This design was run with a modified .lib file in place of the original IHP SG13G2 PDK's. Gate delays, capacitances and power were changed (see the excerpt below), so these are not the results of the original IHP SG13G2. The PDK's .lef, .gds and wire RC files are unchanged.

--- src/rtl/uart_pkg.sv ---
// Shared definitions for the UART transmit-side feeder: FSM encoding and
// the clock/baud relationship that sets the default inter-byte gap.
package uart_pkg;

  typedef enum logic [1:0] {
    IDLE      = 2'd0,
    START     = 2'd1,
    WAIT_DONE = 2'd2,
    GAP       = 2'd3
  } feeder_state_t;

  localparam int CLKS_PER_BIT       = 10;
  // Stop bit plus a couple of clocks for the transmitter to settle in idle.
  localparam int GAP_CYCLES_DEF     = CLKS_PER_BIT + 2;
  localparam int TIMEOUT_CYCLES_DEF = 160;

endpackage

--- src/rtl/uart_sync_fifo.sv ---
// Synchronous byte FIFO with (AW+1)-bit pointers; the extra MSB tells full
// from empty. Flush drops everything not yet popped by snapping rd to wr.
module uart_sync_fifo #(
  parameter int DEPTH = 16,
  parameter int AW    = $clog2(DEPTH)
) (
  input  logic          clk,
  input  logic          rst,
  input  logic [7:0]    wdata,
  input  logic          push,
  input  logic          pop,
  input  logic          flush,
  output logic [7:0]    rdata,
  output logic          full,
  output logic          empty,
  output logic [AW:0]   level
);

  logic [AW:0] wr_ptr;
  logic [AW:0] rd_ptr;
  logic [7:0]  mem [DEPTH];
  logic        do_push;
  logic        do_pop;

  assign full    = (wr_ptr[AW-1:0] == rd_ptr[AW-1:0]) && (wr_ptr[AW] != rd_ptr[AW]);
  assign empty   = (wr_ptr == rd_ptr);
  // A full FIFO refuses the push even if a pop frees a slot this cycle.
  assign do_push = push && !full && !flush;
  assign do_pop  = pop && !empty && !flush;
  assign rdata   = mem[rd_ptr[AW-1:0]];
  assign level   = wr_ptr - rd_ptr;

  // Storage array; contents are don't-care until written, so no reset.
  always_ff @(posedge clk) begin
    if (do_push) begin
      mem[wr_ptr[AW-1:0]] <= wdata;
    end
  end

  // Pointer update; wrap-around comes from natural overflow of AW+1 bits.
  always_ff @(posedge clk) begin
    if (rst) begin
      wr_ptr <= '0;
      rd_ptr <= '0;
    end else begin
      if (do_push) begin
        wr_ptr <= wr_ptr + 1'b1;
      end
      if (flush) begin
        rd_ptr <= wr_ptr;
      end else if (do_pop) begin
        rd_ptr <= rd_ptr + 1'b1;
      end
    end
  end

endmodule

--- src/rtl/uart_tx_feeder.sv ---
// Buffers producer bytes and hands them one at a time to the UART
// transmitter, waiting for tx_done plus a settle gap between bytes and
// abandoning a byte if the transmitter never answers.
module uart_tx_feeder
  import uart_pkg::*;
#(
  parameter int DEPTH          = 16,
  parameter int AW             = $clog2(DEPTH),
  parameter int GAP_CYCLES     = GAP_CYCLES_DEF,
  parameter int TIMEOUT_CYCLES = TIMEOUT_CYCLES_DEF
) (
  input  logic          clk,
  input  logic          rst,
  input  logic [7:0]    in_data,
  input  logic          in_valid,
  output logic          in_ready,
  input  logic          flush,
  output logic          tx_start,
  output logic [7:0]    tx_data,
  input  logic          tx_done,
  output logic [AW:0]   level,
  output logic          busy,
  output logic          err_timeout
);

  localparam int GW = $clog2(GAP_CYCLES + 1);
  localparam int WW = $clog2(TIMEOUT_CYCLES);

  feeder_state_t state;
  feeder_state_t state_nxt;

  logic [GW-1:0] gap_cnt;
  logic [WW-1:0] wdog;
  logic          wd_expire;
  logic          pop;
  logic          start_set;
  logic          fifo_full;
  logic          fifo_empty;
  logic [7:0]    fifo_rdata;

  uart_sync_fifo #(
    .DEPTH (DEPTH),
    .AW    (AW)
  ) u_fifo (
    .clk   (clk),
    .rst   (rst),
    .wdata (in_data),
    .push  (in_valid),
    .pop   (pop),
    .flush (flush),
    .rdata (fifo_rdata),
    .full  (fifo_full),
    .empty (fifo_empty),
    .level (level)
  );

  assign in_ready  = !fifo_full;
  assign wd_expire = (wdog == WW'(TIMEOUT_CYCLES - 1));

  // State register.
  always_ff @(posedge clk) begin
    if (rst) begin
      state <= IDLE;
    end else begin
      state <= state_nxt;
    end
  end

  // Next-state logic; a flush in IDLE pre-empts that cycle's pop.
  always_comb begin
    state_nxt = state;
    case (state)
      IDLE:      if (!fifo_empty && !flush) state_nxt = START;
      START:     state_nxt = WAIT_DONE;
      WAIT_DONE: if (tx_done || wd_expire) state_nxt = GAP;
      GAP:       if (gap_cnt <= GW'(1)) state_nxt = IDLE;
      default:   state_nxt = IDLE;
    endcase
  end

  // Output decode from the current state.
  always_comb begin
    pop       = (state == IDLE) && !fifo_empty && !flush;
    start_set = (state == START);
    busy      = (state != IDLE);
  end

  // Start pulse is registered so the transmitter sees a clean one-clock
  // strobe; it lands one clock after START, together with WAIT_DONE entry.
  always_ff @(posedge clk) begin
    if (rst) begin
      tx_start <= 1'b0;
    end else begin
      tx_start <= start_set;
    end
  end

  // Byte handed to the transmitter; stays put until the next pop.
  always_ff @(posedge clk) begin
    if (rst) begin
      tx_data <= 8'h00;
    end else if (pop) begin
      tx_data <= fifo_rdata;
    end
  end

  // Watchdog, gap counter and sticky timeout flag.
  always_ff @(posedge clk) begin
    if (rst) begin
      wdog        <= '0;
      gap_cnt     <= '0;
      err_timeout <= 1'b0;
    end else begin
      case (state)
        START: begin
          wdog <= '0;
        end
        WAIT_DONE: begin
          if (tx_done) begin
            gap_cnt <= GW'(GAP_CYCLES);
          end else if (wd_expire) begin
            err_timeout <= 1'b1;
            gap_cnt     <= GW'(GAP_CYCLES);
          end else begin
            wdog <= wdog + 1'b1;
          end
        end
        GAP: begin
          if (gap_cnt != '0) begin
            gap_cnt <= gap_cnt - 1'b1;
          end
        end
        default: ;
      endcase
    end
  end

endmodule

--- config.mk ---
export PLATFORM = ihp-sg13g2
export DESIGN_NAME = uart_tx_feeder
export DESIGN_NICKNAME = d
export VERILOG_FILES = /design/src/rtl/uart_pkg.sv /design/src/rtl/uart_sync_fifo.sv /design/src/rtl/uart_tx_feeder.sv
export SDC_FILE = /design/constraint.sdc
export NUM_CORES = 1
export LEC_CHECK = 0
export BUFFER_PORTS_ARGS = -buffer_cell sg13g2_buf_2
export CAP_MARGIN = 30
export CELL_PAD_IN_SITES_DETAIL_PLACEMENT = 0
export CELL_PAD_IN_SITES_GLOBAL_PLACEMENT = 1
export CORE_MARGIN = 20
export CORE_UTILIZATION = 45
export CTS_CLUSTER_SIZE = 7
export DETAILED_ROUTE_END_ITERATION = 16
export GPL_TIMING_DRIVEN = 0
export LIB_FILES = /design/modified/sg13g2_stdcell_typ_1p20V_25C.lib
export PLACE_DENSITY = 0.79
export SYNTH_ARGS = -nofsm -noshare
export SYNTH_HDL_FRONTEND = slang
export SYNTH_SLANG_ARGS = --single-unit
--- constraint.sdc ---
create_clock -name clk -period 1.95 [get_ports clk]
set_input_delay 0.195 -clock clk [delete_from_list [all_inputs] [get_ports clk]]
set_output_delay 0.195 -clock clk [all_outputs]
set_load 0.02 [all_outputs]
--- ihp-sg13g2_excerpts/config.mk ---
# From ihp-sg13g2/config.mk (excerpt)
# The design's config.mk overrides what is set with ?=.
export DONT_USE_CELLS += \
sg13g2_lgcp_1 \
sg13g2_sighold \
sg13g2_slgcp_1 \
sg13g2_dfrbp_2
export IO_PLACER_V ?= Metal2
export IO_PLACER_H ?= Metal3
export MIN_ROUTING_LAYER    ?= Metal2
export MAX_ROUTING_LAYER    ?= Metal5
--- ihp-sg13g2_excerpts/tech.lef ---
# From ihp-sg13g2/lef/sg13g2_tech.lef (excerpt)
LAYER Metal2
  TYPE ROUTING ;
  DIRECTION VERTICAL ;
  PITCH 0.48 ;
  WIDTH 0.20 ;
END Metal2
LAYER Metal3
  TYPE ROUTING ;
  DIRECTION HORIZONTAL ;
  PITCH 0.42 ;
  WIDTH 0.20 ;
END Metal3
LAYER Metal4
  TYPE ROUTING ;
  DIRECTION VERTICAL ;
  PITCH 0.48 ;
  WIDTH 0.20 ;
END Metal4
LAYER Metal5
  TYPE ROUTING ;
  DIRECTION HORIZONTAL ;
  PITCH 0.42 ;
  WIDTH 0.20 ;
END Metal5
# From ihp-sg13g2/lef/sg13g2_stdcell.lef (excerpt)
SITE CoreSite
  CLASS CORE ;
  SIZE 0.48 BY 3.78 ;
END CoreSite
--- ihp-sg13g2_excerpts/setRC.tcl ---
# From ihp-sg13g2/setRC.tcl (excerpt)
# Resistance in kohm and capacitance in pF, per um of wire. Final timing uses extracted values instead.
set_layer_rc -layer Metal2 -resistance 2.53519E-03 -capacitance 1.69121E-04
set_layer_rc -layer Metal3 -resistance 1.54329E-03 -capacitance 1.82832E-04
set_layer_rc -layer Metal4 -resistance 6.31424E-04 -capacitance 1.66454E-04
set_layer_rc -layer Metal5 -resistance 6.84051E-04 -capacitance 8.57431E-05
set_wire_rc -signal -resistance 2.07259E-03 -capacitance 1.73072E-04
set_wire_rc -clock -resistance 2.48603E-03 -capacitance 1.44812E-04
--- ihp-sg13g2_excerpts/modified/cells.lib ---
/* modified .lib (not the original values) */
/* Excerpt of the modified library that the flow read. Cells: for some kinds of gate, the type with
   the most total area after synthesis of the first run. Some cells of the worst setup path after
   layout of the first run are included. Some of that path's arcs have their delay table, with only
   the index points near the path's slews and loads. Where several tables fit an arc's edges, the
   slowest sets its delay; tables that set no delay on this path are left out. The other tables are
   samples, cut to their first index points. Everything else is left out. */
/* /design/modified/sg13g2_stdcell_typ_1p20V_25C.lib (modified) */
library (sg13g2_stdcell_typ_1p20V_25C) {
  delay_model : table_lookup;
  capacitive_load_unit (1,pf);
  leakage_power_unit : "1pW";
  time_unit : "1ns";
  voltage_unit : "1V";
  input_threshold_pct_fall : 50;
  input_threshold_pct_rise : 50;
  nom_voltage : 1.2;
  output_threshold_pct_fall : 50;
  output_threshold_pct_rise : 50;
  slew_lower_threshold_pct_fall : 20;
  slew_lower_threshold_pct_rise : 20;
  slew_upper_threshold_pct_fall : 80;
  slew_upper_threshold_pct_rise : 80;
  power_lut_template (POWER_7x7ds1) {
    variable_1 : input_transition_time;
    variable_2 : total_output_net_capacitance;
  }
  lu_table_template (TIMING_DELAY_7x7ds1) {
    variable_1 : input_net_transition;
    variable_2 : total_output_net_capacitance;
  }
  power_lut_template (passive_POWER_7x1ds1) {
    variable_1 : input_transition_time;
  }
  cell (sg13g2_a21oi_1) {
    area : 9.072;
    cell_leakage_power : 89.2921;
    pin (Y) {
      direction : "output";
      function : "!((A1*A2)+B1)";
    }
    pin (A1) {
      direction : "input";
      capacitance : 0.00244128;
      rise_capacitance : 0.0024186;
      fall_capacitance : 0.00246396;
    }
    pin (A2) {
      direction : "input";
      capacitance : 0.00247009;
      rise_capacitance : 0.00250761;
      fall_capacitance : 0.00243256;
    }
    pin (B1) {
      direction : "input";
      capacitance : 0.00233141;
      rise_capacitance : 0.00238853;
      fall_capacitance : 0.00227431;
    }
  }
  cell (sg13g2_a221oi_1) {
    area : 14.5152;
    pin (Y) {
      direction : "output";
      function : "!((A1*A2)+(B1*B2)+C1)";
      timing () {
        related_pin : "A2";
        timing_sense : negative_unate;
        timing_type : combinational;
        when : "(A1 * !B1 * !B2 * !C1)";
        cell_fall (TIMING_DELAY_7x7ds1) {
          index_1 ("0.0186, 0.0966, 0.174");
          index_2 ("0.001, 0.0234, 0.039");
          values ( \
            "0.0557546, 0.156868, 0.223052", \
            "0.0892773, 0.194588, 0.261024", \
            "0.113195, 0.228336, 0.29672" \
          );
        }
      }
    }
    pin (A1) {
      direction : "input";
      capacitance : 0.00240291;
      rise_capacitance : 0.00238241;
      fall_capacitance : 0.0024234;
    }
    pin (A2) {
      direction : "input";
      capacitance : 0.002432;
      rise_capacitance : 0.00247112;
      fall_capacitance : 0.00239289;
    }
    pin (B1) {
      direction : "input";
      capacitance : 0.00236887;
      rise_capacitance : 0.00236213;
      fall_capacitance : 0.00237561;
    }
    pin (B2) {
      direction : "input";
      capacitance : 0.00244668;
      rise_capacitance : 0.00249905;
      fall_capacitance : 0.00239431;
    }
    pin (C1) {
      direction : "input";
      capacitance : 0.00231328;
      rise_capacitance : 0.00237603;
      fall_capacitance : 0.00225053;
    }
  }
  cell (sg13g2_and3_1) {
    area : 12.7008;
    cell_leakage_power : 127.596;
    pin (X) {
      direction : "output";
      function : "(A*B*C)";
      timing () {
        related_pin : "A";
        timing_sense : positive_unate;
        timing_type : combinational;
        cell_rise (TIMING_DELAY_7x7ds1) {
          index_1 ("0.0186, 0.0966");
          index_2 ("0.001, 0.0234, 0.039");
          values ( \
            "0.0863044, 0.158888, 0.201092", \
            "0.116832, 0.189905, 0.232386" \
          );
        }
      }
    }
    pin (A) {
      direction : "input";
      capacitance : 0.00276393;
      rise_capacitance : 0.00275617;
      fall_capacitance : 0.00277168;
    }
    pin (B) {
      direction : "input";
      capacitance : 0.00274071;
      rise_capacitance : 0.00278662;
      fall_capacitance : 0.0026948;
    }
    pin (C) {
      direction : "input";
      capacitance : 0.0027495;
      rise_capacitance : 0.0028085;
      fall_capacitance : 0.0026905;
    }
  }
  cell (sg13g2_buf_1) {
    area : 7.2576;
    cell_leakage_power : 114.73;
    pin (X) {
      direction : "output";
      function : "A";
      timing () {
        related_pin : "A";
        timing_sense : positive_unate;
        timing_type : combinational;
        cell_rise (TIMING_DELAY_7x7ds1) {
          index_1 ("0.0186, 0.0966, 0.174, 0.3294");
          index_2 ("0.001, 0.0234, 0.039");
          values ( \
            "0.0367787, 0.0853331, 0.117579", \
            "0.061401, 0.110429, 0.142727", \
            "0.0768031, 0.126376, 0.158614", \
            "0.0983519, 0.150001, 0.182178" \
          );
        }
      }
      internal_power () {
        related_pin : "A";
        rise_power (POWER_7x7ds1) {
          index_1 ("0.0186, 0.0966");
          index_2 ("0.001, 0.0234, 0.039");
          values ( \
            "0.00571442, 0.00612442, 0.00611389", \
            "0.00544305, 0.00577911, 0.00585591" \
          );
        }
      }
    }
    pin (A) {
      direction : "input";
      capacitance : 0.00194652;
      rise_capacitance : 0.00197175;
      fall_capacitance : 0.00192128;
    }
  }
  cell (sg13g2_buf_2) {
    area : 9.072;
    pin (X) {
      direction : "output";
      function : "A";
      timing () {
        related_pin : "A";
        timing_sense : positive_unate;
        timing_type : combinational;
        cell_fall (TIMING_DELAY_7x7ds1) {
          index_1 ("0.0186, 0.0966, 0.174");
          index_2 ("0.001, 0.0468, 0.078");
          values ( \
            "0.0451753, 0.0907003, 0.116702", \
            "0.0720232, 0.11851, 0.144575", \
            "0.0896747, 0.137571, 0.163749" \
          );
        }
      }
    }
    pin (A) {
      direction : "input";
      capacitance : 0.00225256;
      rise_capacitance : 0.00229018;
      fall_capacitance : 0.00221495;
    }
  }
  cell (sg13g2_dfrbpq_1) {
    area : 48.9888;
    cell_leakage_power : 398.202;
    pin (Q) {
      direction : "output";
      function : "IQ";
      timing () {
        related_pin : "CLK";
        timing_sense : non_unate;
        timing_type : rising_edge;
        cell_rise (TIMING_DELAY_7x7ds1) {
          index_1 ("0.0186, 0.0966");
          index_2 ("0.001, 0.0234");
          values ( \
            "0.178196, 0.252574", \
            "0.221027, 0.29606" \
          );
        }
      }
    }
    pin (CLK) {
      direction : "input";
      capacitance : 0.0025758;
      rise_capacitance : 0.0027615;
      fall_capacitance : 0.00235916;
      internal_power () {
        rise_power (passive_POWER_7x1ds1) {
          index_1 ("0.0186, 0.0966, 0.174");
          values ( \
            "0.00850604, 0.00820859, 0.00822891" \
          );
        }
      }
    }
    pin (D) {
      direction : "input";
      capacitance : 0.00132025;
      rise_capacitance : 0.00131086;
      fall_capacitance : 0.00132964;
    }
    pin (RESET_B) {
      direction : "input";
      capacitance : 0.00473059;
      rise_capacitance : 0.00473983;
      fall_capacitance : 0.00472289;
    }
    ff (IQ,IQN) {
      clear : "RESET_B'";
      clocked_on : "CLK";
      next_state : "D";
    }
  }
  cell (sg13g2_inv_1) {
    area : 5.4432;
    cell_leakage_power : 74.9738;
    pin (Y) {
      direction : "output";
      function : "!(A)";
      timing () {
        related_pin : "A";
        timing_sense : negative_unate;
        timing_type : combinational;
        cell_rise (TIMING_DELAY_7x7ds1) {
          index_1 ("0.0186, 0.0966");
          index_2 ("0.001, 0.0234");
          values ( \
            "0.0232381, 0.0959335", \
            "0.0450117, 0.143938" \
          );
        }
      }
    }
    pin (A) {
      direction : "input";
      capacitance : 0.00249468;
      rise_capacitance : 0.0025397;
      fall_capacitance : 0.00244967;
    }
  }
  cell (sg13g2_mux2_1) {
    area : 18.144;
    cell_leakage_power : 243.876;
    pin (X) {
      direction : "output";
      function : "(!S*A0)+(S*A1)";
      timing () {
        related_pin : "A0";
        timing_sense : positive_unate;
        timing_type : combinational;
        cell_rise (TIMING_DELAY_7x7ds1) {
          index_1 ("0.0186, 0.0966");
          index_2 ("0.001, 0.0234, 0.039");
          values ( \
            "0.0878716, 0.166418, 0.21579", \
            "0.127371, 0.206288, 0.255768" \
          );
        }
      }
      internal_power () {
        related_pin : "S";
        rise_power (POWER_7x7ds1) {
          index_1 ("0.0186, 0.0966");
          index_2 ("0.001, 0.0234");
          values ( \
            "0.0061722, 0.00643101", \
            "0.00611009, 0.00635578" \
          );
        }
      }
    }
    pin (A0) {
      direction : "input";
      capacitance : 0.00283616;
      rise_capacitance : 0.00287947;
      fall_capacitance : 0.00279284;
    }
    pin (A1) {
      direction : "input";
      capacitance : 0.0029423;
      rise_capacitance : 0.00298544;
      fall_capacitance : 0.00289917;
    }
    pin (S) {
      direction : "input";
      capacitance : 0.00515132;
      rise_capacitance : 0.00519852;
      fall_capacitance : 0.00510411;
    }
  }
  cell (sg13g2_nand3_1) {
    area : 9.072;
    cell_leakage_power : 105.494;
    pin (Y) {
      direction : "output";
      function : "!(A*B*C)";
      timing () {
        related_pin : "A";
        timing_sense : negative_unate;
        timing_type : combinational;
        cell_rise (TIMING_DELAY_7x7ds1) {
          index_1 ("0.0186, 0.0966");
          index_2 ("0.001, 0.0234, 0.039");
          values ( \
            "0.0335604, 0.117097, 0.17374", \
            "0.0645754, 0.173402, 0.231866" \
          );
        }
      }
    }
    pin (A) {
      direction : "input";
      capacitance : 0.00215983;
      rise_capacitance : 0.0021868;
      fall_capacitance : 0.00213285;
    }
    pin (B) {
      direction : "input";
      capacitance : 0.00225712;
      rise_capacitance : 0.00233618;
      fall_capacitance : 0.00217805;
    }
    pin (C) {
      direction : "input";
      capacitance : 0.00223438;
      rise_capacitance : 0.00232519;
      fall_capacitance : 0.00214357;
    }
  }
  cell (sg13g2_nor2_1) {
    area : 7.2576;
    cell_leakage_power : 119.41;
    pin (Y) {
      direction : "output";
      function : "!(A+B)";
    }
    pin (A) {
      direction : "input";
      capacitance : 0.00264539;
      rise_capacitance : 0.0026206;
      fall_capacitance : 0.00267019;
    }
    pin (B) {
      direction : "input";
      capacitance : 0.00253958;
      rise_capacitance : 0.00260371;
      fall_capacitance : 0.00247545;
    }
  }
  cell (sg13g2_nor2b_1) {
    area : 9.072;
    pin (Y) {
      direction : "output";
      function : "!(A+!B_N)";
      timing () {
        related_pin : "A";
        timing_sense : negative_unate;
        timing_type : combinational;
        cell_fall (TIMING_DELAY_7x7ds1) {
          index_1 ("0.0186, 0.0966");
          index_2 ("0.001, 0.0234");
          values ( \
            "0.0251446, 0.0847694", \
            "0.0495411, 0.137756" \
          );
        }
      }
    }
    pin (A) {
      direction : "input";
      capacitance : 0.00254343;
      rise_capacitance : 0.00260772;
      fall_capacitance : 0.00247913;
    }
    pin (B_N) {
      direction : "input";
      capacitance : 0.00197136;
      rise_capacitance : 0.00199763;
      fall_capacitance : 0.00194509;
    }
  }
  cell (sg13g2_o21ai_1) {
    area : 9.072;
    cell_leakage_power : 184.894;
    pin (Y) {
      direction : "output";
      function : "!((A1+A2)*B1)";
      timing () {
        related_pin : "A2";
        timing_sense : negative_unate;
        timing_type : combinational;
        cell_rise (TIMING_DELAY_7x7ds1) {
          index_1 ("0.0186, 0.0966, 0.174");
          index_2 ("0.001, 0.0234");
          values ( \
            "0.0666715, 0.246655", \
            "0.100203, 0.287271", \
            "0.123738, 0.326946" \
          );
        }
      }
    }
    pin (A1) {
      direction : "input";
      capacitance : 0.00354013;
      rise_capacitance : 0.00363739;
      fall_capacitance : 0.00344287;
    }
    pin (A2) {
      direction : "input";
      capacitance : 0.00350763;
      rise_capacitance : 0.00370392;
      fall_capacitance : 0.00331134;
    }
    pin (B1) {
      direction : "input";
      capacitance : 0.00337011;
      rise_capacitance : 0.0034646;
      fall_capacitance : 0.00327562;
    }
  }
  cell (sg13g2_or2_1) {
    area : 9.072;
    cell_leakage_power : 153.959;
    pin (X) {
      direction : "output";
      function : "(A+B)";
      timing () {
        related_pin : "A";
        timing_sense : positive_unate;
        timing_type : combinational;
        cell_rise (TIMING_DELAY_7x7ds1) {
          index_1 ("0.0186, 0.0966, 0.174");
          index_2 ("0.001, 0.0234, 0.039");
          values ( \
            "0.049039, 0.106437, 0.144223", \
            "0.0813714, 0.139224, 0.177057", \
            "0.102222, 0.160832, 0.198629" \
          );
        }
      }
    }
    pin (A) {
      direction : "input";
      capacitance : 0.002765;
      rise_capacitance : 0.00275442;
      fall_capacitance : 0.00277557;
    }
    pin (B) {
      direction : "input";
      capacitance : 0.00257277;
      rise_capacitance : 0.00263084;
      fall_capacitance : 0.0025147;
    }
  }
  cell (sg13g2_tiehi) {
    area : 7.2576;
    cell_leakage_power : 72.5826;
    pin (L_HI) {
      direction : "output";
      function : "1";
    }
  }
  cell (sg13g2_xnor2_1) {
    area : 14.5152;
    cell_leakage_power : 136.337;
    pin (Y) {
      direction : "output";
      function : "!(A^B)";
      timing () {
        related_pin : "B";
        timing_sense : positive_unate;
        timing_type : combinational;
        when : "A";
        cell_fall (TIMING_DELAY_7x7ds1) {
          index_1 ("0.0966, 0.174, 0.3294");
          index_2 ("0.001, 0.0234, 0.039");
          values ( \
            "0.104998, 0.199597, 0.264078", \
            "0.125995, 0.221764, 0.286222", \
            "0.156101, 0.254534, 0.318828" \
          );
        }
      }
    }
    pin (A) {
      direction : "input";
      capacitance : 0.0053407;
      rise_capacitance : 0.00537223;
      fall_capacitance : 0.00530917;
    }
    pin (B) {
      direction : "input";
      capacitance : 0.00483389;
      rise_capacitance : 0.00485413;
      fall_capacitance : 0.00481366;
    }
  }
}
# results with the modified .lib
After elaboration in Yosys (flattened, before gate mapping)
Memories as Yosys holds them, arrays and structs flattened. A register that Yosys moved wholly into a read port is not among the register bits. Index checks and enable logic that the tools add are counted.

Register bits: 26. Latch bits: 0. RAM bits: 128. Bits in read-only memories: 0. Input port bits: 13. Output and inout bits: 17. Word-level logic and storage cells: 66. Memories kept: 1.

Add/sub/neg operators: 5. $mul: 0. Divide/modulo/power cells: 0. Magnitude comparators: 1. Equality and inequality tests: 14. Shifts and indexed selects: 0. Mux-type cells: 15. Bitwise operators: 1. Reductions and logical operators: 22.

Memories: u_fifo.mem (depth 16, bits a word 8, read ports 1, clocked after memory_dff 1, write ports 1, RTL line uart_sync_fifo.sv:21) `logic [7:0] mem [DEPTH];`.

Operators with widths (count): 8-bit two-way mux (2); 8-bit one-hot mux with 2 select lines (1); 4-bit two-way mux (3); 2-bit != test, second input constant (6); 3-bit AND reduction (4); 5-bit by 1-bit adder with 5-bit output, second input constant (2); 5-bit two-way mux (2); 8-bit by 1-bit adder with 8-bit output, second input constant (1); 8-bit equality test, second input constant (1); 1-bit logical AND (8); 2-bit one-hot mux with 4 select lines (1); 4-bit one-hot mux with 2 select lines (1); 2-bit nonzero test (4); 2-bit two-way mux (3); 5-bit equality test (1); 5-bit subtractor (1); 2-bit equality test, second input constant (2); 4-bit equality test (1); 4-bit by 1-bit less-or-equal comparator with 1-bit output, second input constant (1); 4-bit nonzero test (1); 4-bit by 1-bit subtractor with 4-bit output, second input constant (1); 1-bit zero test (3); 3-bit != test, second input constant (1); 2-bit by 1-bit equality test with 1-bit output, second input constant (1); other kinds (5) (6).

Depth between registers and ports, before layout
Gate-level depths: netlist of the first run.

Depth in word-level cells: 8. Mapped depth: 9. Depth with buffers taken out: 6.

By module
Synthesis of the first run repeated with hierarchy kept, for this count alone.

Cells, all modules: 613. Area, all modules: 14780.1 um^2.

Modules (own cells, without submodules): uart_sync_fifo (instances 1, cells an instance 470, area an instance 12510.3 um^2, sequential area each 6956.4 um^2); uart_tx_feeder (instances 1, cells an instance 143, area an instance 2269.8 um^2, sequential area each 1175.7 um^2).

Worst setup path after synthesis of the first run
OpenSTA, ideal clock, no wires.

Kind: register to register. Start point: register u_fifo.rd_ptr[2]. End point: memory u_fifo.mem[12][0]. Setup time: 0.141 ns. Arrival: 1.214 ns. Required time: 1.809 ns. Setup slack: 0.596 ns. Stages on the path, launching flop included: 9. Buffers on the path: 3. Period minus slack after synthesis: 1.354 ns. Cell sequence: dfrbpq_1 buf_16 xnor2_1 and4_1 buf_2 nand2_2 nand4_1 buf_1 mux2_1.

Word-level cells in the longest chain between the ends: 7.

Ends and longest elaborated chain: start, declared (RTL line uart_sync_fifo.sv:20) `logic [AW:0] rd_ptr;`; start signal, assigned (RTL line uart_sync_fifo.sv:50) `rd_ptr <= wr_ptr;`; start signal, assigned (RTL line uart_sync_fifo.sv:52) `rd_ptr <= rd_ptr + 1'b1;`; 4-bit equality test (RTL line uart_sync_fifo.sv:25) `assign full = (wr_ptr[AW-1:0] == rd_ptr[AW-1:0]) && (wr_ptr[AW] != rd_ptr[AW]);`; 1-bit logical AND (RTL line uart_sync_fifo.sv:25); 1-bit zero test; net in_ready (RTL line uart_tx_feeder.sv:16) `output logic in_ready,`; 1-bit logical AND (2 in series) (RTL line uart_sync_fifo.sv:28) `assign do_push = push && !full && !flush;`; 1-bit two-way mux (RTL line uart_sync_fifo.sv:35) `if (do_push) begin`; 1-bit two-way mux (not written as such) (RTL line uart_sync_fifo.sv:36) `mem[wr_ptr[AW-1:0]] <= wdata;`; end, declared (RTL line uart_sync_fifo.sv:21).

The timed path passes the listed nets, and every way through them passes these cells.

Worst setup path in the final report of the first run
Start point: register u_fifo.rd_ptr[2]. End point: output level[4].

Word-level cells in the longest chain between the ends: 1.

Ends and longest elaborated chain: 5-bit subtractor (RTL line uart_sync_fifo.sv:31) `assign level = wr_ptr - rd_ptr;`; end, declared (RTL line uart_tx_feeder.sv:21) `output logic [AW:0] level,`.

Every way passes these cells.

Cells and area after synthesis of the first run, for the excerpt's cell types
Instances and area: dfrbpq_1 (count 162, total area 7936.2 um^2); mux2_1 (count 151, total area 2739.7 um^2); buf_1 (count 53, total area 384.7 um^2); a21oi_1 (count 34, total area 308.4 um^2); o21ai_1 (count 30, total area 272.2 um^2); nor2_1 (count 36, total area 261.3 um^2); xnor2_1 (count 14, total area 203.2 um^2); nand3_1 (count 22, total area 199.6 um^2); nor2b_1 (count 12, total area 108.9 um^2); and3_1 (count 8, total area 101.6 um^2); inv_1 (count 16, total area 87.1 um^2); or2_1 (count 4, total area 36.3 um^2); buf_2 (count 3, total area 27.2 um^2); a221oi_1 (count 1, total area 14.5 um^2); tiehi (count 1, total area 7.3 um^2); other types (17) (count 112, total area 1943.0 um^2); all cells (count 659, total area 14631.1 um^2).

Slew, load and delay along the final worst setup path of the first run
Loads are pin plus wire capacitance. Wire resistance can move a delay away from a plain table lookup.

Kind: register to output. Clock arrival at the launching flip-flop: 0.2426 ns.

Arc by arc: dfrbpq_1 (timing arc CLK to Q, edge in and out rise to rise, input wire delay 0.0000 ns, slew at the input 0.0183 ns, fanout 1, output load 0.0162 pF, cell delay 0.2284 ns, output arrival 0.4710 ns); buf_16 (timing arc A to X, edge in and out rise to rise, input wire delay 0.0001 ns, slew at the input 0.0841 ns, fanout 7, output load 0.0786 pF, cell delay 0.0752 ns, output arrival 0.5463 ns); buf_1 (timing arc A to X, edge in and out rise to rise, input wire delay 0.0038 ns, slew at the input 0.0263 ns, fanout 3, output load 0.0283 pF, cell delay 0.0978 ns, output arrival 0.6478 ns); buf_2 (timing arc A to X, edge in and out rise to rise, input wire delay 0.0001 ns, slew at the input 0.0897 ns, fanout 8, output load 0.0992 pF, cell delay 0.1725 ns, output arrival 0.8204 ns); buf_1 (timing arc A to X, edge in and out rise to rise, input wire delay 0.0006 ns, slew at the input 0.1534 ns, fanout 3, output load 0.0360 pF, cell delay 0.1476 ns, output arrival 0.9687 ns); buf_2 (timing arc A to X, edge in and out rise to rise, input wire delay 0.0003 ns, slew at the input 0.1129 ns, fanout 8, output load 0.0562 pF, cell delay 0.1342 ns, output arrival 1.1033 ns); nor2b_1 (timing arc A to Y, edge in and out rise to fall, input wire delay 0.0031 ns, slew at the input 0.0901 ns, fanout 1, output load 0.0039 pF, cell delay 0.0587 ns, output arrival 1.1651 ns); o21ai_1 (timing arc A2 to Y, edge in and out fall to rise, input wire delay 0.0000 ns, slew at the input 0.0376 ns, fanout 1, output load 0.0038 pF, cell delay 0.0974 ns, output arrival 1.2625 ns); a221oi_1 (timing arc A2 to Y, edge in and out rise to fall, input wire delay 0.0000 ns, slew at the input 0.0878 ns, fanout 1, output load 0.0094 pF, cell delay 0.1248 ns, output arrival 1.3874 ns); xnor2_1 (timing arc B to Y, edge in and out fall to fall, input wire delay 0.0001 ns, slew at the input 0.1083 ns, fanout 1, output load 0.0050 pF, cell delay 0.1250 ns, output arrival 1.5125 ns); buf_2 (timing arc A to X, edge in and out fall to fall, input wire delay 0.0000 ns, slew at the input 0.0745 ns, fanout 1, output load 0.0242 pF, cell delay 0.0875 ns, output arrival 1.6000 ns).

Arrival: 1.6004 ns. Required time: 1.7550 ns. Setup slack: 0.1546 ns.

# results with the modified .lib
==> summary.txt, run 1 <==
Hold path
  – Hold WC Path Type: in2reg

Clock network
  – Clock transition at path regs: 0.02 ns
  – Root buf cell: buf_8
  – TritonCTS sink count: 162
  – CTS Buffer Depth: 3
  – CTS tree: built
  – H-tree lvl count: 5
  – Post-CTS Setup Bufs: 0
  – Clock latency on the worst-skew pair: 0.25 ns
  – Num CTS Buffers: 49

Placement
  – Post-DP HPWL: 20800 um
  – I/O Buffers: 21
  – Gpl congestion: 0.479
  – Post-Place Worst Slack: 0.0385 ns
  – Placed Instances: 870

Route
  – WL Metal2: 14900 um
  – Vias: 5497
  – Via density per instance: 5.97
  – TritonRoute pass-1 iters: 4
  – Drt total wl: 28300 um
  – DR iter-0 viols: 289
  – WL per Instance: 30.8 um
  – DR DRC count: 0
  – Metal3 wire length: 12800 um
  – DR WL Metal4: 662 um
  – Post-DRT Antenna Nets: 0

Yosys
  – Simple-gate share of the synthesized area: 8.88%
  – Largest family of logic cells by synthesized area: multiplexers
  – Cell Area, Synth: 0.0146 sq mm
  – Netlist cell types: 32
  – Yosys warns: 1
  – Seq/Total Area, Yosys: 54.2%
  – Xor/xnor share of the synthesized area: 1.79%
  – #FFs+latches synth: 162
  – Syn_area_per_cell: 22.2 sq um
  – Proportion of synthesized area in mux cells: 25.5%
  – Post-synthesis compound-gate area fraction: 4.53%
  – Synth Instances: 659

Timing
  – FMAX: 0.557 GHz
  – Final worst path period share: 92.1%
  – Slew margin rel.: 81.7%
  – Minimum clock period: 1.80 ns
  – Final TNS setup: 0 ns
  – Max-slew violation count: 0
  – PnR worst setup slack: 0.155 ns
  – Pins over their fanout limit: 1
  – Final hold violation count: 0
  – RSZ-0062 raised after global routing: false
  – Clock skew: 0.00596 ns
  – Worst-Margin Slew: 0.460 ns
  – Setup Viol. Count Final: 0

Worst setup path
  – Critical path class: reg2out
  – Startpoint types: flop
  – Crit Path Max Fanout: 8
  – Critical Path Sink Type: primary output
  – Arrival time at the worst endpoint: 1.60 ns
  – WP data required: 1.75 ns

Global route
  – Grt Metal3 use: 13.1%
  – Remaining global-route overflow: 0
  – Largest net degree at the start of global routing: 17
  – First-pass GRT wire length: 43500 um
  – Vias in the first global route: 5936
  – Most used routing layer in global routing: Metal2
  – Metal4 Use GR: 0.238%
  – Gr usage total: 8.03%
  – Grt Metal2 use: 19.5%
  – Initial antenna violation count: 0

Floorplan
  – Die width: 220 um
  – Row count: 46
  – Top-level I/O count: 30
  – Well Taps: 0
  – Full die area: 0.0485 sq mm
  – CORE AREA: 0.0313 sq mm
  – Initial Util: 46.7%
  – Die H: 220 um

Layout
  – Final #Nets: 934
  – Ant diodes: 0
  – Synth-to-Final Area Change: 21.2%
  – Non-Filler Instances: 921
  – FF/Latch Area: 0.00794 sq mm
  – Fillers: 1622
  – Proportion of layout cells with a drive suffix above 1: 9.77%
  – Multi-input logic area: 0.00596 sq mm

Pwr
  – Leak Pwr: 1130 nW
  – Power Density: 443 mW/mm^2
  – Maximum vdd drop: 0.00950 V

Run
  – Max-cap violations: 0

Outcome
  – Status: finished, violations left
  – Violations in the final reports: max-fanout violations
-- final timing paths --
check / startpoint / endpoint / slack [ns] / cells after the start
worst max register to register: u_fifo.rd_ptr[1] / tx_data[3] / 0.18 / 11
worst min-delay path: rst / gap_cnt[2] / 0.21 / 3
worst min register to register: err_timeout / err_timeout / 0.32 / 2
worst max-delay path: u_fifo.rd_ptr[2] / level[4] / 0.15 / 10
-- final cells by class --
type	count	share of cell area, %
inverters	16	0.491
clock inverters	2	0.0614
tie cells	162	6.63
plain buffers	67	3.65
repair buffers	50	2.30
clock buffers	49	8.48
multi-input cells	413	33.6
flip-flops and latches	162	44.8
-- state kept, by name, summed over array words and instances, names as in the netlist --
name / count
u_fifo.mem: 128
tx_data: 8
wdog: 8
u_fifo.rd_ptr: 5
u_fifo.wr_ptr: 5
gap_cnt: 4
state: 2
err_timeout: 1
tx_start: 1
-- cell usage in the layout, fill, tap and decap left out --
master    synthesis  layout
mux4_1           26      26
xnor2_1          14      14
nor4_1            1       1
nand2_2           1       1
a21oi_2           0       1
tiehi             1     162
and2_1            5       5
or4_1             1       1
mux2_1          151     151
or3_1             1       1
a21oi_1          34      33
buf_2             3      28
nor2b_1          12      12
a22oi_1           5       5
buf_16            1      17
dfrbpq_1        162     162
a221oi_1          1       1
buf_1            53      78
inv_1            16      18
and4_1            3       3
nor2_1           36      36
buf_4             5       5
nand4_1           7       7
xor2_1            4       4
buf_8             5      38
nand2b_1         17      17
and3_1            8       8
o21ai_1          30      30
nand3_1          22      22
nand2_1          22      22
or2_1             4       4
a21o_1            1       1
nor3_1            7       7
-- worst max-delay path, stage by stage, from the launching register on --
cell,delay [ns]
dfrbpq_1,0.23
buf_16,0.08
buf_1,0.10
buf_2,0.17
buf_1,0.15
buf_2,0.13
nor2b_1,0.06
o21ai_1,0.10
a221oi_1,0.12
xnor2_1,0.12
buf_2,0.09
-- power by group --
part | switching, mW | internal, mW
clock | 0.999 | 2.42
combinational | 0.388 | 0.289
sequential | 0.0708 | 3.68
total | 1.46 | 6.39
-- per-stage QoR --
| stage | total power, mW | hold slack, ns | utilization, % | cell area (sq um) |
|---|---|---|---|---|
| 3_5_place_dp | 4.44 | 0.316 | 51.8 | 16200 |
| 4_1_cts | 7.88 | 0.197 | 56.6 | 17700 |
| 2_1_floorplan | 4.21 | 0.316 | - | 15800 |
| 3_3_place_gp | 4.40 | 0.313 | 51.1 | 16000 |
| 6_report | 7.85 | 0.213 | 56.6 | 17700 |
| 5_1_grt | 8.13 | 0.203 | 56.6 | 17700 |
-- metal layers --
| metal | vias to the layer above | share of wire (%) |
|---|---|---|
| Metal1 | 2841 | - |
| Metal2 | 2559 | 53 |
| Metal3 | 95 | 45 |
| Metal4 | 2 | 2.3 |
| Metal5 | - | 0.025 |
-- synthesized netlist by cell type, drive strengths merged --
library cell	n	area share, %
nand2	23	1.2
or4	1	0.099
nand3	22	1.4
inv	16	0.60
nand2b	17	1.1
and4	3	0.30
nor2	36	1.8
a22oi	5	0.37
nand4	7	0.52
xnor2	14	1.4
nor4	1	0.074
and2	5	0.31
buf	67	4.4
dfrbpq	162	54
a21oi	34	2.1
or3	1	0.087
mux4	26	6.8
tiehi	1	0.050
or2	4	0.25
nor2b	12	0.74
nor3	7	0.43
xor2	4	0.40
o21ai	30	1.9
mux2	151	19
and3	8	0.69
a21o	1	0.087
a221oi	1	0.099
-- kinds of logic after synthesis --
family	after synthesis
AND/OR/NAND/NOR	147
other	1
AO/OA/AOI/OAI	71
XOR/XNOR	18
multiplexers	177
buffers and inverters	83
flip-flops	162
-- what timing repair did --
action                     in CTS  in global routing
gates resized for setup         1                  4
pin swaps                       0                  1
hold buffers                    0                  0
setup endpoints to repair       1                  5
No activity file was read; power rests on OpenSTA's default activity.
==> inputs of run 2 (changes only) <==
--- a/config.mk
+++ b/config.mk
@@ -9,13 +9,14 @@
 export CAP_MARGIN = 30
 export CELL_PAD_IN_SITES_DETAIL_PLACEMENT = 0
 export CELL_PAD_IN_SITES_GLOBAL_PLACEMENT = 1
+export CORE_ASPECT_RATIO = 1.75
 export CORE_MARGIN = 20
 export CORE_UTILIZATION = 45
 export CTS_CLUSTER_SIZE = 7
 export DETAILED_ROUTE_END_ITERATION = 16
 export GPL_TIMING_DRIVEN = 0
 export LIB_FILES = /design/modified/sg13g2_stdcell_typ_1p20V_25C.lib
-export PLACE_DENSITY = 0.79
+export PLACE_DENSITY = 0.7
 export SYNTH_ARGS = -nofsm -noshare
 export SYNTH_HDL_FRONTEND = slang
 export SYNTH_SLANG_ARGS = --single-unit
# results with the modified .lib
==> run 2 against run 1 <==
The run still ends with max-fanout violations unresolved. Combinational power rose by 1%. Flip-flop and latch count did not move. Final cell count up 0.33%. Core utilization fell by 0.89 points. Sequential power barely moved. First-iteration DRC count fell by 4.2%. Register-to-register slack worse by 0.03 ns. Sequential share of layout area fell by 0.055 points.
==> summary.txt, run 2 (synthesis results as in run 1) <==
Outcome
  – Status: finished, violations left
  – Violations in the final reports: max-fanout violations

Layout
  – Max FFs per register: 128
  – Proportion of layout cells with a drive suffix above 1: 9.96%
  – Fin util: 55.8%
  – Final #Nets: 937
  – Fillers: 1690
  – Post-route cell area: 0.0178 sq mm
  – Ant diodes: 0
  – Non-Filler Instances: 924
  – Synth-to-Final Area Change: 21.3%
  – Most frequent cells in the layout: dfrbpq_1 (162), tiehi (162), mux2_1 (151), buf_1 (78), buf_8 (38)

Floorplan
  – Row count: 62
  – Well Taps: 0
  – Full die area: 0.0491 sq mm
  – Die width: 176 um
  – Die H: 279 um
  – Initial Util: 46.0%
  – Top-level I/O count: 30
  – CORE AREA: 0.0318 sq mm

Global route
  – Vias in the first global route: 5786
  – Initial antenna violation count: 0
  – Gr usage total: 8.68%
  – Largest net degree at the start of global routing: 17
  – First-pass GRT wire length: 45500 um
  – Remaining global-route overflow: 0

Clock network
  – Num CTS Buffers: 49
  – TritonCTS sink count: 162
  – Root buf cell: buf_8
  – CTS Buffer Depth: 3
  – H-tree lvl count: 5
  – Clock transition at path regs: 0.02 ns
  – CTS tree: built
  – Hold_buf cts: 0
  – Clock latency on the worst-skew pair: 0.25 ns

Pwr
  – Power Density: 445 mW/mm^2
  – Leak Pwr: 1170 nW
  – Switch share: 18.9%
  – Seq pwr share: 47.5%
  – Gate power share: 8.7%
  – Switching pwr: 1.49 mW
  – Maximum vdd drop: 0.00872 V
  – Total power: 7.89 mW
  – Clock share of power: 43.8%
  – Int Pwr: 6.40 mW

Worst setup path
  – Critical Path Sink Type: primary output
  – Reg-to-reg endpoint: u_fifo.rd_ptr[2]
  – Crit path to: level[4]
  – Crit Path Max Fanout: 8
  – Arrival time at the worst endpoint: 1.61 ns
  – Reg-to-reg startpoint: u_fifo.rd_ptr[1]
  – Critical path class: reg2out
  – FF-to-FF setup slack: 0.15 ns
  – WP data required: 1.75 ns
  – Worst Setup SP: u_fifo.rd_ptr[2]
  – Worst R2R Path Depth: 11
  – Startpoint types: flop

Placement
  – Gpl congestion: 0.480
  – Placed Area: 0.0162 sq mm
  – Post-DP HPWL: 22400 um
  – I/O Buffers: 21
  – Placed Instances: 870

Hold path
  – Hold WC Path Type: in2reg

Route
  – WL per Instance: 33.4 um
  – Post-DRT Antenna Nets: 0
  – DR iter-0 viols: 277
  – Drt total wl: 30800 um
  – DR DRC count: 0
  – Via density per instance: 6.15
  – Vias: 5681
  – TritonRoute pass-1 iters: 5

Timing
  – Final worst path period share: 92.4%
  – Pins over their fanout limit: 1
  – Worst-Margin Slew: 0.355 ns
  – Clock skew: 0.00739 ns
  – RSZ-0062 raised after global routing: false
  – Slew margin rel.: 85.9%
  – Final hold violation count: 0
  – Max-slew violation count: 0
  – Setup Viol. Count Final: 0
  – FMAX: 0.555 GHz
  – Minimum clock period: 1.80 ns
  – WHS: 0.179 ns

Run
  – Max-cap violations: 0
[run 2: changes by cell type in the layout (fill, tap and decap cells not counted)]
cell and delta:
a21oi_2 -1, a21oi_1 +1, buf_2 +3
[run 2: metrics by stage]
step / worst slack (ns) / setup TNS [ns]
final: 0.147 / 0
after global routing: 0.00983 / 0
after CTS: 0.0287 / 0
after detailed placement: -0.0486 / -0.0771
after global placement: 0.286 / 0
after floorplan: 0.596 / 0
[run 2: layer usage]
| layer | up-vias | track usage, % | wire length (um) |
|---|---|---|---|
| Metal1 | 2852 | - | - |
| Metal2 | 2668 | 24.5 | 17900 |
| Metal3 | 157 | 11.4 | 11400 |
| Metal4 | 4 | 0.378 | 1430 |
| Metal5 | - | 0 | 26 |
[run 2: power by group through the flow]
| stage | combinational, mW | clock [mW] | sequential (mW) |
|---|---|---|---|
| after floorplan | 0.454 | 0 | 3.76 |
| after global placement | 0.645 | 0 | 3.76 |
| after detailed placement | 0.674 | 0 | 3.77 |
| after CTS | 0.680 | 3.48 | 3.75 |
| after global routing | 0.759 | 3.63 | 3.76 |
| final | 0.686 | 3.46 | 3.75 |
[run 2: area by class of cell]
type,count,area [sq um],area share [%]
clock buffer,49,1500,8.47
multi-input combinational,413,5950,33.5
inverter,16,87.1,0.491
buffer,67,651,3.67
clock inverter,2,10.9,0.0613
sequential,162,7940,44.7
timing repair buffer,53,432,2.43
tie,162,1180,6.62
[run 2: critical path: stages (launching register included)]
cell and delay, ns:
dfrbpq_1 0.23, buf_16 0.07, buf_1 0.12, buf_2 0.18, buf_1 0.15, buf_2 0.14, nor2_1 0.07, a21oi_1 0.09
a221oi_1 0.12, xnor2_1 0.12, buf_2 0.09
[run 2: how the worst min path moves through the flow]
stage / startpoint / end / slack [ns] / cells past startpoint
after global placement: err_timeout / err_timeout / 0.31 / 2
after floorplan: gap_cnt[3] / gap_cnt[3] / 0.32 / 2
after detailed placement: err_timeout / err_timeout / 0.33 / 2
after global routing: rst / tx_start / 0.16 / 3
after CTS: rst / tx_start / 0.15 / 3
final: rst / tx_start / 0.18 / 3
[run 2: timing repair]
action / in CTS / in global routing
pin swaps: 0 / 1
resized for setup: 2 / 5
setup endpoints to repair: 3 / 26
setup buffers: 0 / 3
==> inputs of run 3 (changes only) <==
--- a/config.mk
+++ b/config.mk
@@ -14,7 +14,6 @@
 export CORE_UTILIZATION = 45
 export CTS_CLUSTER_SIZE = 7
 export DETAILED_ROUTE_END_ITERATION = 16
-export GPL_TIMING_DRIVEN = 0
 export LIB_FILES = /design/modified/sg13g2_stdcell_typ_1p20V_25C.lib
 export PLACE_DENSITY = 0.7
 export SYNTH_ARGS = -nofsm -noshare
# results with the modified .lib
==> run 3 against run 2 <==
Clock skew is 0.0011 ns higher. Combinational power is 7.3% lower. Global-route usage is 0.92 points lower. Final cell count is 2.9% lower. The run still ends with max-fanout violations unresolved. Die area stayed put. Total power is 0.37% lower. Non-clock buffer count is 27 lower. Clock power hardly changed. Cell area is 1.9% lower.
==> summary.txt, run 3 (synthesis results as in run 1) <==
Outcome
  – Status: finished, violations left
  – Violations in the final reports: max-fanout violations

Route
  – Vias: 5416
  – Drt total wl: 27600 um
  – WL per Instance: 30.8 um
  – Post-DRT Antenna Nets: 0
  – DR iter-0 viols: 201
  – TritonRoute pass-1 iters: 4
  – Via density per instance: 6.04
  – DR DRC count: 0

Floorplan
  – Full die area: 0.0491 sq mm
  – Well Taps: 0
  – Die width: 176 um
  – Row count: 62
  – Die H: 279 um
  – Initial Util: 46.0%
  – Top-level I/O count: 30
  – CORE AREA: 0.0318 sq mm

Worst setup path
  – Arrival time at the worst endpoint: 1.88 ns
  – Startpoint types: flop
  – Worst path cell trace: xnor2_1 > nand4_1 > o21ai_1 > buf_1 > nand2b_1 > buf_1 > mux2_1
  – Most used cell, CP: buf_1
  – Critical Path Sink Type: flop
  – Slowest cell on the critical path: nand4_1
  – Crit Path Max Fanout: 8
  – Max stage delay on crit path: 0.30 ns
  – Critical path class: reg2reg
  – WP data required: 2.06 ns

Clock network
  – Hold_buf cts: 0
  – Root buf cell: buf_8
  – Clock latency on the worst-skew pair: 0.25 ns
  – Clock transition at path regs: 0.02 ns
  – CTS Buffer Depth: 3
  – Post-CTS Setup Bufs: 0
  – H-tree lvl count: 5
  – PostCTS Resize Cnt: 0
  – CTS tree: built
  – TritonCTS sink count: 162
  – Num CTS Buffers: 49

Pwr
  – Total power: 7.86 mW
  – Power Density: 452 mW/mm^2
  – Maximum vdd drop: 0.00484 V
  – Leak Pwr: 1190 nW

Timing
  – Final TNS setup: 0 ns
  – Final hold violation count: 0
  – Worst-Margin Slew: 0.466 ns
  – Setup Viol. Count Final: 0
  – Clock skew: 0.00845 ns
  – Slew margin rel.: 81.4%
  – RSZ-0062 raised after global routing: false
  – Max-slew violation count: 0
  – FMAX: 0.564 GHz
  – PnR worst setup slack: 0.176 ns
  – WHS: 0.108 ns
  – Minimum clock period: 1.77 ns
  – Pins over their fanout limit: 1
  – Final worst path period share: 91.0%

Layout
  – Proportion of layout cells with a drive suffix above 1: 9.59%
  – Fin util: 54.7%
  – Synth-to-Final Area Change: 19.0%
  – Max FFs per register: 128
  – Most frequent cells in the layout: dfrbpq_1 (162), tiehi (162), mux2_1 (151), buf_1 (57)
  – Ant diodes: 0
  – Final #Nets: 910

Placement
  – I/O Buffers: 29
  – Post-DP HPWL: 20800 um
  – Gpl congestion: 0.480
  – Post-Place Worst Slack: 0.234 ns

Global route
  – Largest net degree at the start of global routing: 17
  – First-pass GRT wire length: 41900 um
  – Initial antenna violation count: 0
  – Gr usage total: 7.76%
  – Vias in the first global route: 5772
  – Remaining global-route overflow: 0

Run
  – Max-cap violations: 0

Hold path
  – Hold WC Path Type: in2reg
[run 3: cell types whose count changed in the layout (fill, tap and decap cells not counted)]
cell and change:
buf_1 -21, buf_8 -5, buf_4 -5, buf_16 -1, buf_2 +5
[run 3: worst max-delay path, delay by kind of cell, from the launching register on]
family | cells | cell delay, ns
buf+inv | 2 | 0.33
flops | 1 | 0.27
compound gates | 1 | 0.17
xor+xnor | 1 | 0.19
simple gates | 2 | 0.42
mux | 1 | 0.24
[run 3: layout make-up]
cell class                      count  area, sq um
Sequential cell                   162         7940
Multi-Input combinational cell    413         5950
Clock inverter                      2         10.9
Timing Repair Buffer               93          740
Clock buffer                       49         1500
Inverter                           16         87.1
Tie cell                          162         1180
Fill cell                        1704        14400
[run 3: power breakdown]
group / switching, mW / internal, mW
clock network: 1.04 / 2.42
logic: 0.365 / 0.271
registers: 0.0761 / 3.68
total: 1.48 / 6.38
[run 3: routing by layer]
layer / routed length (um) / part of all wire [%] / vias to the layer above / global-route usage (%)
Metal5: 30 / 0.11 / - / 0
Metal4: 805 / 2.9 / 2 / 0.221
Metal3: 10400 / 38 / 111 / 10.4
Metal2: 16300 / 59 / 2511 / 21.8
Metal1: - / - / 2792 / -
[run 3: per-stage QoR]
step	std cells	area, sq um
floorplan	820	15800
global placement	846	15900
detailed placement	846	15900
CTS	897	17400
global route	897	17400
finish	897	17400
[run 3: path summary, 6_finish.rpt]
path	depth (start not counted)	startpoint	endpoint	slack, ns
setup / recovery	7	u_fifo.rd_ptr[1]	u_fifo.mem[3][6]	0.18
hold / removal	2	rst	u_fifo.wr_ptr[3]	0.11
setup reg to reg	7	u_fifo.rd_ptr[1]	u_fifo.mem[3][6]	0.18
hold reg to reg	2	err_timeout	err_timeout	0.33
